**src/rtl/snn_pkg.sv**
```systemverilog
`default_nettype none
// ============================================================================
// Module      : snn_pkg
// Description : Shared types and saturating arithmetic for the SNN core.
// Revision    : 1.0 - initial release
// ============================================================================
package snn_pkg;

    typedef enum logic [1:0] {
        S_IDLE  = 2'd0,
        S_SWEEP = 2'd1,
        S_EMIT  = 2'd2,
        S_DONE  = 2'd3
    } state_t;

    localparam int c_MAX_W = 32;

    // Operands are zero-extended to c_MAX_W; the result is clamped to 2^w-1.
    function automatic logic [c_MAX_W-1:0] sat_add(input logic [c_MAX_W-1:0] a,
                                                   input logic [c_MAX_W-1:0] b,
                                                   input int unsigned        w);
        logic [c_MAX_W:0] sum;
        logic [c_MAX_W:0] lim;
        sum = {1'b0, a} + {1'b0, b};
        lim = ((c_MAX_W+1)'(1) << w) - (c_MAX_W+1)'(1);
        return (sum > lim) ? lim[c_MAX_W-1:0] : sum[c_MAX_W-1:0];
    endfunction

    function automatic logic [c_MAX_W-1:0] sat_sub(input logic [c_MAX_W-1:0] a,
                                                   input logic [c_MAX_W-1:0] b);
        return (a > b) ? (a - b) : '0;
    endfunction

endpackage
`default_nettype wire

```
**src/rtl/lif_neuron_array_if.sv**
```systemverilog
`default_nettype none
// ============================================================================
// Module      : lif_neuron_array_if
// Description : Event-in, tick and spike-out handshakes of the neuron array.
// Revision    : 1.0 - initial release
// ============================================================================
interface lif_neuron_array_if #(
    parameter int IDX_W = 3
);
    logic             evt_valid;
    logic [IDX_W-1:0] evt_idx;
    logic             evt_ready;
    logic             tick;
    logic             tick_ready;
    logic             spike_valid;
    logic [IDX_W-1:0] spike_idx;
    logic             spike_ready;

    modport master (
        output evt_valid, evt_idx, tick, spike_ready,
        input  evt_ready, tick_ready, spike_valid, spike_idx
    );

    modport slave (
        input  evt_valid, evt_idx, tick, spike_ready,
        output evt_ready, tick_ready, spike_valid, spike_idx
    );
endinterface
`default_nettype wire

```
**src/rtl/lif_neuron_array_update.sv**
```systemverilog
`default_nettype none
// ============================================================================
// Module      : lif_update
// Description : Combinational leak / threshold / refractory step for one neuron.
// Revision    : 1.0 - initial release
// ============================================================================
module lif_update
    import snn_pkg::*;
#(
    parameter int WIDTH      = 8,
    parameter int THRESHOLD  = 20,
    parameter int LEAK       = 1,
    parameter int REFRACTORY = 2,
    parameter int RW         = 2
) (
    input  wire logic [WIDTH-1:0] i_pot,
    input  wire logic [RW-1:0]    i_refr,
    output logic      [WIDTH-1:0] o_pot,
    output logic      [RW-1:0]    o_refr,
    output logic                  o_fire
);
    localparam logic [c_MAX_W-1:0] c_THR  = THRESHOLD;
    localparam logic [c_MAX_W-1:0] c_LEAK = LEAK;
    localparam logic [RW-1:0]      c_REFR = RW'(REFRACTORY);

    logic [WIDTH-1:0] w_leaked;

    always_comb begin
        w_leaked = WIDTH'(sat_sub(c_MAX_W'(i_pot), c_LEAK));
        o_pot    = w_leaked;
        o_refr   = i_refr;
        o_fire   = 1'b0;
        // A refractory neuron is clamped to zero regardless of its stored value.
        if (i_refr != '0) begin
            o_pot  = '0;
            o_refr = i_refr - RW'(1);
        end else if (c_MAX_W'(w_leaked) > c_THR) begin
            o_pot  = '0;
            o_refr = c_REFR;
            o_fire = 1'b1;
        end
    end
endmodule
`default_nettype wire

```
**src/rtl/lif_neuron_array.sv**
```systemverilog
`default_nettype none
// ============================================================================
// Module      : lif_neuron_array
// Description : Array of LIF neurons with event integration and a tick sweep.
// Revision    : 1.0 - initial release
// ============================================================================
module lif_neuron_array
    import snn_pkg::*;
#(
    parameter int NUM_NEURONS = 8,
    parameter int WIDTH       = 8,
    parameter int THRESHOLD   = 20,
    parameter int LEAK        = 1,
    parameter int REFRACTORY  = 2,
    localparam int IDX_W      = $clog2(NUM_NEURONS)
) (
    input  wire logic             clock,
    input  wire logic             reset_n,
    lif_neuron_array_if.slave     bus,
    input  wire logic             weight_w_en,
    input  wire logic [IDX_W-1:0] weight_idx,
    input  wire logic [WIDTH-1:0] weight_in,
    output logic                  sweep_done,
    input  wire logic [IDX_W-1:0] rd_idx,
    output logic      [WIDTH-1:0] rd_memb_pot
);
    localparam int               c_RW   = (REFRACTORY > 0) ? $clog2(REFRACTORY + 1) : 1;
    localparam logic [IDX_W-1:0] c_LAST = IDX_W'(NUM_NEURONS - 1);

    state_t           r_state, w_next;
    logic [IDX_W-1:0] r_ptr;
    logic [IDX_W-1:0] r_spike_idx;
    logic [WIDTH-1:0] r_weight [NUM_NEURONS];
    logic [WIDTH-1:0] r_pot    [NUM_NEURONS];
    logic [c_RW-1:0]  r_refr   [NUM_NEURONS];
    logic [WIDTH-1:0] w_pot_upd;
    logic [c_RW-1:0]  w_refr_upd;
    logic             w_fire;

    lif_update #(
        .WIDTH      (WIDTH),
        .THRESHOLD  (THRESHOLD),
        .LEAK       (LEAK),
        .REFRACTORY (REFRACTORY),
        .RW         (c_RW)
    ) u_update (
        .i_pot  (r_pot[r_ptr]),
        .i_refr (r_refr[r_ptr]),
        .o_pot  (w_pot_upd),
        .o_refr (w_refr_upd),
        .o_fire (w_fire)
    );

    assign bus.spike_idx = r_spike_idx;
    assign rd_memb_pot   = r_pot[rd_idx];

    always_ff @(posedge clock or negedge reset_n) begin
        if (!reset_n) r_state <= S_IDLE;
        else          r_state <= w_next;
    end

    always_comb begin
        w_next          = r_state;
        bus.evt_ready   = 1'b0;
        bus.tick_ready  = 1'b0;
        bus.spike_valid = 1'b0;
        sweep_done      = 1'b0;
        case (r_state)
            S_IDLE: begin
                bus.evt_ready  = 1'b1;
                bus.tick_ready = 1'b1;
                if (bus.tick) w_next = S_SWEEP;
            end
            S_SWEEP: begin
                if (w_fire)               w_next = S_EMIT;
                else if (r_ptr == c_LAST) w_next = S_DONE;
            end
            S_EMIT: begin
                bus.spike_valid = 1'b1;
                if (bus.spike_ready) w_next = (r_ptr == c_LAST) ? S_DONE : S_SWEEP;
            end
            S_DONE: begin
                sweep_done = 1'b1;
                w_next     = S_IDLE;
            end
            default: w_next = S_IDLE;
        endcase
    end

    // Events read the pre-write weight, and a same-cycle tick sees the updated potential.
    always_ff @(posedge clock or negedge reset_n) begin
        if (!reset_n) begin
            for (int i = 0; i < NUM_NEURONS; i++) begin
                r_weight[i] <= '0;
                r_pot[i]    <= '0;
                r_refr[i]   <= '0;
            end
            r_ptr       <= '0;
            r_spike_idx <= '0;
        end else begin
            if (weight_w_en) r_weight[weight_idx] <= weight_in;
            case (r_state)
                S_IDLE: begin
                    r_ptr <= '0;
                    if (bus.evt_valid && (r_refr[bus.evt_idx] == '0))
                        r_pot[bus.evt_idx] <= WIDTH'(sat_add(c_MAX_W'(r_pot[bus.evt_idx]),
                                                             c_MAX_W'(r_weight[bus.evt_idx]),
                                                             WIDTH));
                end
                S_SWEEP: begin
                    r_pot[r_ptr]  <= w_pot_upd;
                    r_refr[r_ptr] <= w_refr_upd;
                    if (w_fire)               r_spike_idx <= r_ptr;
                    else if (r_ptr != c_LAST) r_ptr       <= r_ptr + IDX_W'(1);
                end
                S_EMIT: begin
                    if (bus.spike_ready && (r_ptr != c_LAST)) r_ptr <= r_ptr + IDX_W'(1);
                end
                default: ;
            endcase
        end
    end
endmodule
`default_nettype wire
```
**src/flat_wrapper.sv**
```systemverilog
// flat-port wrapper written by rule: the top's interface ports become plain ports
module lif_neuron_array_flat import snn_pkg::*;
#(
    parameter int NUM_NEURONS = 8,
    parameter int WIDTH       = 8,
    parameter int THRESHOLD   = 20,
    parameter int LEAK        = 1,
    parameter int REFRACTORY  = 2,
    localparam int IDX_W      = $clog2(NUM_NEURONS)
)
  (clock, reset_n, weight_w_en, weight_idx, weight_in, sweep_done, rd_idx, rd_memb_pot, bus_evt_valid, bus_evt_idx, bus_tick, bus_spike_ready, bus_evt_ready, bus_tick_ready, bus_spike_valid, bus_spike_idx);
  lif_neuron_array_if bus_i ();
  input  wire logic clock;
  input  wire logic reset_n;
  input  wire logic weight_w_en;
  input  wire logic [IDX_W-1:0] weight_idx;
  input  wire logic [WIDTH-1:0] weight_in;
  output logic sweep_done;
  input  wire logic [IDX_W-1:0] rd_idx;
  output logic      [WIDTH-1:0] rd_memb_pot;
  input wire logic [$bits(bus_i.evt_valid)-1:0] bus_evt_valid;
  input wire logic [$bits(bus_i.evt_idx)-1:0] bus_evt_idx;
  input wire logic [$bits(bus_i.tick)-1:0] bus_tick;
  input wire logic [$bits(bus_i.spike_ready)-1:0] bus_spike_ready;
  output wire logic [$bits(bus_i.evt_ready)-1:0] bus_evt_ready;
  output wire logic [$bits(bus_i.tick_ready)-1:0] bus_tick_ready;
  output wire logic [$bits(bus_i.spike_valid)-1:0] bus_spike_valid;
  output wire logic [$bits(bus_i.spike_idx)-1:0] bus_spike_idx;
  assign bus_i.evt_valid = bus_evt_valid;
  assign bus_i.evt_idx = bus_evt_idx;
  assign bus_i.tick = bus_tick;
  assign bus_i.spike_ready = bus_spike_ready;
  assign bus_evt_ready = bus_i.evt_ready;
  assign bus_tick_ready = bus_i.tick_ready;
  assign bus_spike_valid = bus_i.spike_valid;
  assign bus_spike_idx = bus_i.spike_idx;
  lif_neuron_array #(.NUM_NEURONS(NUM_NEURONS), .WIDTH(WIDTH), .THRESHOLD(THRESHOLD), .LEAK(LEAK), .REFRACTORY(REFRACTORY)) u_core (.clock(clock), .reset_n(reset_n), .bus(bus_i), .weight_w_en(weight_w_en), .weight_idx(weight_idx), .weight_in(weight_in), .sweep_done(sweep_done), .rd_idx(rd_idx), .rd_memb_pot(rd_memb_pot));
endmodule
```
**config.mk**
```make
export PLATFORM = asap7
export DESIGN_NAME = lif_neuron_array_flat
export DESIGN_NICKNAME = d
export VERILOG_FILES = /design/src/rtl/snn_pkg.sv /design/src/rtl/lif_neuron_array_if.sv /design/src/rtl/lif_neuron_array_update.sv /design/src/rtl/lif_neuron_array.sv /design/src/flat_wrapper.sv
export SDC_FILE = /design/constraint.sdc
export NUM_CORES = 1
export LEC_CHECK = 0
export BUFFER_PORTS_ARGS = -buffer_cell BUFx3_ASAP7_75t_R
export CORE_MARGIN = 1
export CORE_UTILIZATION = 55
export CORNER = TC
export DETAILED_ROUTE_END_ITERATION = 8
export PLACE_DENSITY_LB_ADDON = 0.08
export SYNTH_ARGS = -nofsm -noshare
export SYNTH_HDL_FRONTEND = slang
export SYNTH_HIERARCHICAL = 1
export SYNTH_MINIMUM_KEEP_SIZE = 0
export SYNTH_SLANG_ARGS = --single-unit
```
**constraint.sdc**
```tcl
# times in ps, capacitances in fF
create_clock -name clock -period 920 [get_ports clock]
set_input_delay 46 -clock clock [delete_from_list [all_inputs] [get_ports clock]]
set_output_delay 46 -clock clock [all_outputs]
set_load 2 [all_outputs]
```
==> results of run 1 <==
==> stage by stage <==
| stage | util (%) | setup slack, ps |
|---|---|---|
| 2_1_floorplan | - | 401.0 |
| 3_3_place_gp | 58.61 | 293.8 |
| 3_5_place_dp | 58.61 | 283.3 |
| 4_1_cts | 61.12 | 281.4 |
| 5_1_grt | 61.25 | 263.0 |
| 6_report | 61.25 | 275.6 |
==> worst paths after layout <==
kind | start | slack [ps] | depth (start not counted) | to
worst max-delay path | u_core/r_ptr[1] | 276 | 13 | u_core/r_ptr[0]
worst min-delay path | weight_in[5] | 4 | 3 | u_core/r_weight[5]
worst max register to register | u_core/r_ptr[1] | 276 | 13 | u_core/r_ptr[0]
worst min register to register | u_core/r_weight[59] | 70 | 2 | u_core/r_weight[59]
max in group asynchronous | reset_n | 775 | 4 | u_core/r_pot[33]
min in group asynchronous | reset_n | 8 | 3 | u_core/r_weight[42]
==> power by group <==
group	internal (W)	total (W)	leakage (nW)	switching, W
combinational	0.000302	0.000629	75.4	0.000328
sequential	0.000280	0.000351	26.2	0.0000714
clock	0.000104	0.000188	7.64	0.0000847
total	0.000685	0.00117	109	0.000484
==> state kept, by name, indices dropped and copies added (netlist names) <==
signal / flops
u_core/r_pot: 64
u_core/r_ptr: 3
u_core/r_refr: 16
u_core/bus.spike_idx: 3
u_core/r_state: 2
u_core/r_weight: 64
==> metal layers <==
layer  GRT usage, %  wire (µm)
M3            28.26       1961
M5            2.960        106
M2            32.47       1355
M4            3.577        528
M6                0          0
M7                0          0
==> cell usage after synthesis (all sizes together) <==
cell type    n
OA211      109
MAJ          4
OA221        1
OAI21       15
OA31         1
NOR2        81
AO222       37
OR5          1
BUF         86
OAI22        1
OR3         45
AO211        5
AO221       25
XNOR2        5
NOR3         3
AO21       112
NAND2      153
AO33         3
OA22         1
OR4          8
AO22         3
AOI221       1
AOI211      10
AND4        25
OR2         14
AND3        26
AO32         3
TIELO        1
OA21        69
INV        110
XOR2         5
FA           1
TIEHI        1
AOI22        1
AOI21        5
AND2        34
DFFASRHQN  152
==> cells by family (layout without fill, tap and decap cells) <==
group,after synthesis,count (layout)
compound gates,402,402
simple gates,390,390
buf+inv,196,202
flops,152,152
xor+xnor,10,10
fa+ha+maj,5,5
other cells,2,155
==> critical path, delay by kind of cell (launching register included) <==
family	cells	cell delay (ps)
xor gates and xnor gates	1	37
buffers and inverters	2	166
and+or+nand+nor	5	166
DFF	1	56
AOI/OAI and AO/OA	5	187
==> area by class of cell <==
| type | count | area [µm²] |
|---|---|---|
| clock buffer | 23 | 4.403 |
| clock inverter | 9 | 1.545 |
| fill | 1510 | 106.5 |
| inverter | 110 | 4.826 |
| multi-input combinational | 807 | 84.48 |
| sequential | 152 | 57.62 |
| tap | 122 | 3.558 |
| tie | 155 | 6.780 |
| timing repair buffer | 60 | 5.118 |
==> layout by cell type (no fill, tap or decap), drive strengths merged, types with 8 or more instances in the layout <==
cell type and n:
NAND2 153, DFFASRHQN 152, TIEHI 152, INV 116, AO21 112, OA211 109, BUF 83, NOR2 81
OA21 69, OR3 45, AO222 37, AND2 34, AND3 26, AO221 25, AND4 25, OAI21 15
OR2 14, AOI211 10, OR4 8
==> summary.txt, run 1 <==
Layout
  • Synth-to-layout area growth: 9.007%
  • Ant. Diodes: 0
  • # nets final: 1327
  • Fin area: 168.3 µm²
  • Fin cells: 1438
  • Share of layout cells above drive strength 1: 29.48%

Worst hold path
  • Hold Crit Class: input pin to flop

Clock tree
  • # resized after CTS: 0
  • Root buffer cell: BUFx4
  • Post-CTS setup buffers: 0
  • Htree depth: 4
  • Worst-Skew Late Latency: 87 ps
  • Cts hold-fix bufs: 13
  • Sink Count: 152
  • TritonCTS clock tree: built
  • Clock transition at path regs: 19 ps
  • CTS Buf Count: 17
  • Clk buf depth: 2

Detailed routing
  • Routed WL: 3.952 mm
  • Detailed Routing Iterations Pass 1: 4
  • Vias per cell: 8.458
  • Drt wl/cell: 2.748 µm
  • DR iter-0 viols: 479
  • Antenna Nets Post-Route: 0
  • DRC: 0
  • Number of vias in the routed layout: 12160

GRT
  • Global Route Usage Sum: 13.74%
  • Largest net degree at the start of global routing: 102
  • First-pass GRT wire length: 5.917 mm
  • Vias in the first global route: 10450
  • Global route overflow: 0

STA
  • Worst-Margin Slew: 214.6 ps
  • Crit share post-route: 70.05%
  • Fin. Hold Viols: 0
  • Endpoints failing setup: 0
  • Clock skew: 6.969 ps
  • Setup TNS: 0 ps
  • Slew Viols, Final: 0
  • Post-layout minimum cycle time: 644.4 ps
  • RSZ-0062 raised after global routing: no
  • Peak Freq: 1552 MHz
  • WHS: 4.191 ps
  • Worst rel slew slack: 32.94%

Synthesis
  • Synth warn: 34
  • Post-synthesis adder-cell area fraction: 0.4721%
  • Yosys top cell by area: DFFASRHQNx1
  • Simple-gate area share of the yosys netlist: 22.61%
  • Compound-Gate Fraction of Synth Area: 30.58%
  • Gate Count Post-Synth: 1157
  • Mean Syn Cell Area: 0.1335 µm²
  • XOR/XNOR Fraction of Synth Area: 1.039%
  • Cell variety after synth: 46
  • Largest family of logic cells by synthesized area: compound AO/OA/AOI/OAI gates
  • Register area share after synthesis: 37.31%
  • Synth Cell Area: 154.4 µm²
  • Synth area leaders: DFFASRHQNx1 (37%), NAND2x1 (8.7%), OA211x2 (8.2%)
  • Top-area cell type share of the netlist area: 37.31%
  • Synth Register Bits: 152

Floorplanning
  • Core area: 274.8 µm²
  • Die W: 18.76 µm
  • I/O pin cnt: 38
  • Die footprint: 351.8 µm²
  • Initial Util: 56.19%
  • Site Rows: 61
  • Die Ht: 18.76 µm

Worst setup path
  • Required time of the worst setup path: 986 ps
  • CP peak stage delay: 93 ps
  • Crit path max fanout: 60
  • Critical path's slowest cell: INVx1
  • Setup crit start kind: flop
  • Critical path arrival: 710 ps
  • CP Capture Type: flop
  • CP Cell Sequence: BUFx3 -> INVx1 -> OA211x2 -> OR3x1 -> OA21x2 -> OR4x2 -> XOR2x2 -> OA211x2 -> AOI211x1 -> NAND2x1 -> NAND2x1 -> OR3x1 -> OAI21x1
  • Kind of critical path: flop to flop

Placed design
  • Buffers on Ports: 37
  • Dpl hpwl: 2.613 mm
  • DP Area: 161.1 µm²
  • Post-Place Cells: 1388
  • GP Congestion: 0.6084

Power
  • Design Power: 0.001169 W
  • P per Cell Area: 6944 nW/µm²
  • Leakage: 109.2 nW
  • Peak VDD IR: 0.007613 V

Run status
  • Status: complete, no violations

Run
  • Maxcap violations: 0
Note: power is estimated with default switching activity, not from simulation.
==> inputs of run 2 (changes only) <==
--- a/config.mk
+++ b/config.mk
@@ -5,6 +5,7 @@
 export SDC_FILE = /design/constraint.sdc
 export NUM_CORES = 1
 export LEC_CHECK = 0
+export ABC_AREA = 1
 export BUFFER_PORTS_ARGS = -buffer_cell BUFx3_ASAP7_75t_R
 export CORE_MARGIN = 1
 export CORE_UTILIZATION = 55
==> constraint.sdc (replaced) <==
# times in ps, capacitances in fF
create_clock -name clock -period 668 [get_ports clock]
set_input_delay 33.4 -clock clock [delete_from_list [all_inputs] [get_ports clock]]
set_output_delay 33.4 -clock clock [all_outputs]
set_load 2 [all_outputs]
==> run 2 against run 1 <==
  * Critical path depth is 6 higher
  * First-iteration DRC count is 43% lower
  * Maximum frequency rose by 11%
  * Routed wire length up 11%
  * Global-route usage fell by 0.091 points
  * Core utilization down 1.2 points
  * Die area increased by 12%
  * Cell area rose by 12%
  * Register-to-register slack worse by 190 ps
  * Combinational power grew 62%
  * Non-clock buffer count increased by 13
==> summary.txt, run 2 <==
Detailed routing
  • Detailed Routing Iterations Pass 1: 4
  • Vias per cell: 7.919
  • Drt wl/cell: 2.567 µm
  • Routed WL: 4.379 mm
  • Antenna Nets Post-Route: 0
  • Number of vias in the routed layout: 13510
  • DRC: 0
  • DR iter-0 viols: 272

Worst setup path
  • Crit-path leading delay family: compound AO/OA/AOI/OAI gates
  • Setup crit start kind: flop
  • CP Cell Sequence: INVx1 -> AO21x1 -> AO21x1 -> OA211x2 -> NOR2x1 -> AO21x1 -> NOR2x2 -> NAND2x2 -> NOR2x2 -> OAI21x1 -> AOI21x1 -> NOR2x1 -> NOR2x1 -> INVx1 -> AO21x1 -> INVx1 -> OR3x1 -> AO21x1 -> AO32x1
  • Crit path max fanout: 10
  • CP peak stage delay: 97 ps
  • Critical path's slowest cell: DFFASRHQNx1
  • CP Capture Type: flop
  • Kind of critical path: flop to flop
  • Critical path arrival: 662 ps
  • Most used cell, CP: AO21x1
  • Required time of the worst setup path: 750 ps
  • Crit path buffers/inverters: 3

Power
  • Peak VDD IR: 0.003177 V
  • Leakage: 125.8 nW
  • Psw: 0.0008207 W
  • Clock power share: 14.3%
  • Seq pwr share: 27.5%
  • Internal power: 0.0009288 W
  • Switching share of total power: 46.91%
  • Design Power: 0.001750 W
  • P per Cell Area: 9311 nW/µm²
  • Logic gate share of total power: 58.2%

Worst hold path
  • Hold Crit Class: input pin to asynchronous set/reset pin

GRT
  • First-pass GRT wire length: 6.554 mm
  • Global Route Usage Sum: 13.65%
  • Global route overflow: 0
  • Vias in the first global route: 11660
  • Grt M3 use: 26.83%
  • Grt M4 use: 3.664%
  • Gr busiest metal: M2
  • M2 Use GR: 33.49%
  • Largest net degree at the start of global routing: 86

Floorplanning
  • Die footprint: 394.4 µm²
  • Die W: 19.86 µm
  • Core area: 312.7 µm²
  • Site Rows: 65
  • Die Ht: 19.86 µm
  • I/O pin cnt: 38
  • Initial Util: 56.09%

Run
  • Maxcap violations: 0

STA
  • Peak Freq: 1726 MHz
  • Clock skew: 6.741 ps
  • Setup TNS: 0 ps
  • Slew Viols, Final: 0
  • Fin. Hold Viols: 0
  • Worst-Margin Slew: 273.4 ps
  • RSZ-0062 raised after global routing: no
  • Worst rel slew slack: 14.58%
  • Post-layout minimum cycle time: 579.4 ps
  • Endpoints failing setup: 0
  • Crit share post-route: 86.74%

Layout
  • Share of layout cells above drive strength 1: 21.76%
  • Synth-to-layout area growth: 7.114%
  • Layout fillers: 1841
  • Ant. Diodes: 0
  • Commonest non-fill, non-tap cells in the layout: NOR2x1 (180), AO21x1 (166), NAND2x1 (156), DFFASRHQNx1 (152), TIEHIx1 (152)
  • Multi-input combinational cell area: 101.5 µm²
  • # nets final: 1587
  • Fin util: 60.08%
  • Biggest regs: u_core/r_pot (64), u_core/r_weight (64), u_core/r_refr (16)
  • FF/Latch Area: 57.62 µm²
  • Commonest non-fill, non-tap cell in the layout: NOR2x1

Synthesis
  • Synth cell count leaders: NOR2x1 (180), AO21x1 (166), NAND2x1 (156)
  • Synth warn: 34
  • Cell variety after synth: 37
  • Top-count cell post-synth: NOR2x1
  • Gate Count Post-Synth: 1411
  • Mean Syn Cell Area: 0.1243 µm²
  • Synth Cell Area: 175.4 µm²
  • Synth Flop Type: DFFASRHQNx1
  • Yosys top cell by area: DFFASRHQNx1
  • Register area share after synthesis: 32.85%
  • Top-area cell type share of the netlist area: 32.85%
  • Synth area leaders: DFFASRHQNx1 (33%), NOR2x1 (9.0%), AO21x1 (8.3%)
  • Ys async rst share: 100.0%
  • Synth Register Bits: 152

Clock tree
  • CTS Buf Count: 17
  • Clk buf depth: 2
  • Post-CTS setup buffers: 0
  • Worst-Skew Late Latency: 88 ps
  • Clock transition at path regs: 17 ps
  • Root buffer cell: BUFx4
  • Sink Count: 152
  • TritonCTS clock tree: built
  • Htree depth: 4

Placed design
  • Dpl hpwl: 2.848 mm
  • GP Congestion: 0.6052
  • Buffers on Ports: 37

Run status
  • Status: complete, no violations
run 2: power groups by stage:
stage | Sequential [W] | Clock (W) | Combinational [W]
3_3_place_gp | 0.000484 | 0 | 0.000995
3_5_place_dp | 0.000486 | 0 | 0.00100
4_1_cts | 0.000479 | 0.000252 | 0.00101
5_1_grt | 0.000486 | 0.000261 | 0.00106
2_1_floorplan | 0.000472 | 0 | 0.000914
6_report | 0.000481 | 0.000251 | 0.00102
run 2: path summary, 6_finish.rpt:
| check | start | to | slack, ps | cells past startpoint |
|---|---|---|---|---|
| worst max-delay path | u_core/r_ptr[1] | u_core/r_ptr[1] | 89 | 19 |
| worst min-delay path | reset_n | u_core/r_weight[25] | 9 | 3 |
| worst max register to register | u_core/r_ptr[1] | u_core/r_ptr[1] | 89 | 19 |
| worst min register to register | u_core/r_weight[0] | u_core/r_weight[0] | 69 | 2 |
| max in group asynchronous | reset_n | u_core/r_pot[52] | 520 | 4 |
| min in group clock | weight_in[0] | u_core/r_weight[8] | 10 | 4 |
run 2: cell type report:
class                           count  area share, %
Clock buffer                       19          1.994
Clock inverter                     13         0.8380
Inverter                          150          3.546
Multi-Input combinational cell   1014          54.02
Sequential cell                   152          30.66
Tap cell                          130          2.017
Tie cell                          155          3.608
Timing Repair Buffer               73          3.313
run 2: tightest hold or removal path: stages:
cell and delay, ps:
BUFx2 13, BUFx2 15, BUFx4 65
run 2: per-layer routing:
| layer | vias to the layer above | wire length, µm |
|---|---|---|
| M1 | 4800 | - |
| M2 | 7576 | 1590 |
| M3 | 1022 | 2076 |
| M4 | 107 | 599 |
| M5 | 4 | 110 |
| M6 | 0 | 3 |
| M7 | - | 0 |
run 2: timing repair:
action / in CTS / in global routing
resized for setup: 0 / 0
hold buffers: 23 / 1
endpoints found under the hold margin: 113 / 2
run 2: through the flow:
stage               worst slack (ps)  hold WS, ps  cell area (µm²)  instances
floorplan                      140.3        12.24            182.1       1564
global placement               106.6        62.89            180.8       1650
detailed placement             96.17        63.14            180.8       1650
CTS                            94.61        1.897            187.8       1705
global route                   68.31        5.199            187.9       1706
finish                         88.57        8.555            187.9       1706
run 2: cells by family after synthesis:
logic type | Yosys count | synth area share, %
flip-flops | 152 | 32.85
adder cells (fa/ha/maj) | 1 | 0.1164
AO/OA/AOI/OAI | 507 | 30.37
XOR/XNOR | 12 | 1.105
AND/OR/NAND/NOR | 494 | 26.27
buffers and inverters | 243 | 9.242
other | 2 | 0.04987
==> inputs of run 3 (changes only) <==
--- a/config.mk
+++ b/config.mk
@@ -6,8 +6,8 @@
 export NUM_CORES = 1
 export LEC_CHECK = 0
 export ABC_AREA = 1
-export BUFFER_PORTS_ARGS = -buffer_cell BUFx3_ASAP7_75t_R
-export CORE_MARGIN = 1
+export BUFFER_PORTS_ARGS = -buffer_cell BUFx2_ASAP7_75t_R
+export CORE_MARGIN = 1.5
 export CORE_UTILIZATION = 55
 export CORNER = TC
 export DETAILED_ROUTE_END_ITERATION = 8
==> run 3 against run 2 <==
  * Hold slack worse by 1.2 ps
  * Clock skew up 2.4 ps
  * Core utilization up 0.15 points
  * Worst setup slack worse by 2.8 ps
  * Largest power group unchanged
==> summary.txt, run 3 (same netlist as run 2, synthesis figures left out) <==
STA
  • Peak Freq: 1718 MHz
  • Post-layout minimum cycle time: 582.2 ps
  • Setup TNS: 0 ps
  • Crit share post-route: 87.16%
  • WHS: 7.329 ps
  • Fin. Hold Viols: 0
  • Slew Viols, Final: 0
  • RSZ-0062 raised after global routing: no
  • Worst rel slew slack: 20.33%
  • Endpoints failing setup: 0
  • Clock skew: 9.159 ps
  • Worst-Margin Slew: 254.9 ps

Worst setup path
  • CP Capture Type: flop
  • Critical path arrival: 670 ps
  • Cells on worst reg2reg path: 19
  • Setup crit start kind: flop
  • CP peak stage delay: 94 ps
  • Crit-path leading delay family: compound AO/OA/AOI/OAI gates
  • Critical path's slowest cell: DFFASRHQNx1
  • Reg-to-Reg End: u_core/r_ptr[1]
  • Flop2flop setup slack: 86 ps
  • Kind of critical path: flop to flop
  • Crit path max fanout: 21
  • Worst r2r src: u_core/r_ptr[1]
  • CP Cell Sequence: BUFx3 -> NOR2x1 -> BUFx3 -> AO221x1 -> AO21x1 -> NOR2x2 -> NAND2x2 -> OAI21x1 -> INVx1 -> OAI21x1 -> NAND2x1 -> NOR2x1 -> NOR2x1 -> INVx1 -> AO21x1 -> INVx1 -> OR3x1 -> AO21x1 -> AO32x1
  • Required time of the worst setup path: 755 ps
  • Crit path buffers/inverters: 5

Detailed routing
  • Detailed Routing Iterations Pass 1: 4
  • Number of vias in the routed layout: 13360
  • Vias per cell: 7.829
  • Routed WL: 4.403 mm
  • DR iter-0 viols: 349
  • DRC: 0
  • Antenna Nets Post-Route: 0
  • Drt wl/cell: 2.581 µm

Run status
  • Status: complete, no violations

Placed design
  • GP Congestion: 0.6043
  • Buffers on Ports: 37
  • DP Area: 180.3 µm²
  • Dpl hpwl: 2.888 mm

Clock tree
  • TritonCTS clock tree: built
  • Root buffer cell: BUFx4
  • Clock transition at path regs: 18 ps
  • Sink Count: 152
  • # resized after CTS: 0
  • CTS Buf Count: 17
  • Htree depth: 4
  • Clk buf depth: 2
  • Worst-Skew Late Latency: 91 ps

Layout
  • Commonest non-fill, non-tap cell in the layout: NOR2x1
  • Fin area: 188.4 µm²
  • Ant. Diodes: 0
  • Share of layout cells above drive strength 1: 21.76%
  • Commonest non-fill, non-tap cells in the layout: NOR2x1 (180), AO21x1 (166), NAND2x1 (156), DFFASRHQNx1 (152), TIEHIx1 (152)
  • # nets final: 1587
  • Biggest regs: u_core/r_pot (64), u_core/r_weight (64), u_core/r_refr (16)
  • Synth-to-layout area growth: 7.388%

GRT
  • Vias in the first global route: 11590
  • Global Route Usage Sum: 12.20%
  • First-pass GRT wire length: 6.588 mm
  • Global route overflow: 0
  • Largest net degree at the start of global routing: 79

Floorplanning
  • Site Rows: 65
  • Die Ht: 20.86 µm
  • Initial Util: 56.09%
  • Die footprint: 435.1 µm²
  • Die W: 20.86 µm
  • Core area: 312.7 µm²
  • I/O pin cnt: 38

Worst hold path
  • Hold Crit Class: input pin to asynchronous set/reset pin

Power
  • P per Cell Area: 9271 nW/µm²
  • Peak VDD IR: 0.003023 V
  • Design Power: 0.001747 W
  • Leakage: 124.4 nW

Run
  • Maxcap violations: 0
-- run 3: cell type report --
class / count / area (µm²)
Inverter: 150 / 6.663
Sequential cell: 152 / 57.62
Multi-Input combinational cell: 1014 / 101.5
Fill cell: 1802 / 124.4
Timing Repair Buffer: 73 / 5.657
Tap cell: 130 / 3.791
Clock inverter: 14 / 2.829
Tie cell: 155 / 6.780
Clock buffer: 18 / 3.543
-- run 3: worst min-delay path, delay by kind of cell --
kind / cells / cell delay [ps]
buf+inv: 3 / 92
-- run 3: how the worst max path moves through the flow --
stage,depth (start not counted),to,slack (ps),from
global placement,19,u_core/r_ptr[1],107,u_core/r_ptr[1]
floorplan,22,u_core/r_ptr[1],140,u_core/r_ptr[0]
finish,19,u_core/r_ptr[1],86,u_core/r_ptr[1]
detailed placement,19,u_core/r_ptr[1],97,u_core/r_ptr[1]
global route,19,u_core/r_ptr[1],70,u_core/r_ptr[1]
CTS,19,u_core/r_ptr[1],95,u_core/r_ptr[1]
-- run 3: timing repair --
action | CTS | global route
hold buffers | 24 | 0
hold endpoints to repair | 140 | 0
setup buffers | 0 | 0
-- run 3: where the power goes --
part           total [W]  internal (W)  leakage, nW  switching [W]
clock network   0.000255      0.000124         7.26       0.000131
registers       0.000480      0.000395         26.8      0.0000848
logic            0.00101      0.000401         90.3       0.000610
-- run 3: per-stage QoR --
step | utilization (%) | cells | worst slack [ps]
floorplan | - | 1564 | 140.3
global placement | 57.64 | 1650 | 106.6
detailed placement | 57.64 | 1650 | 97.10
CTS | 60.24 | 1706 | 94.74
global route | 60.24 | 1706 | 70.20
finish | 60.24 | 1706 | 85.79
-- run 3: layer usage --
layer	wire length, µm	vias up	global-route usage (%)
M4	587	81	3.181
M7	0	-	0
M2	1672	7475	30.68
M3	2052	1000	23.46
M6	0	0	0
M1	-	4800	-
M5	91	0	2.397
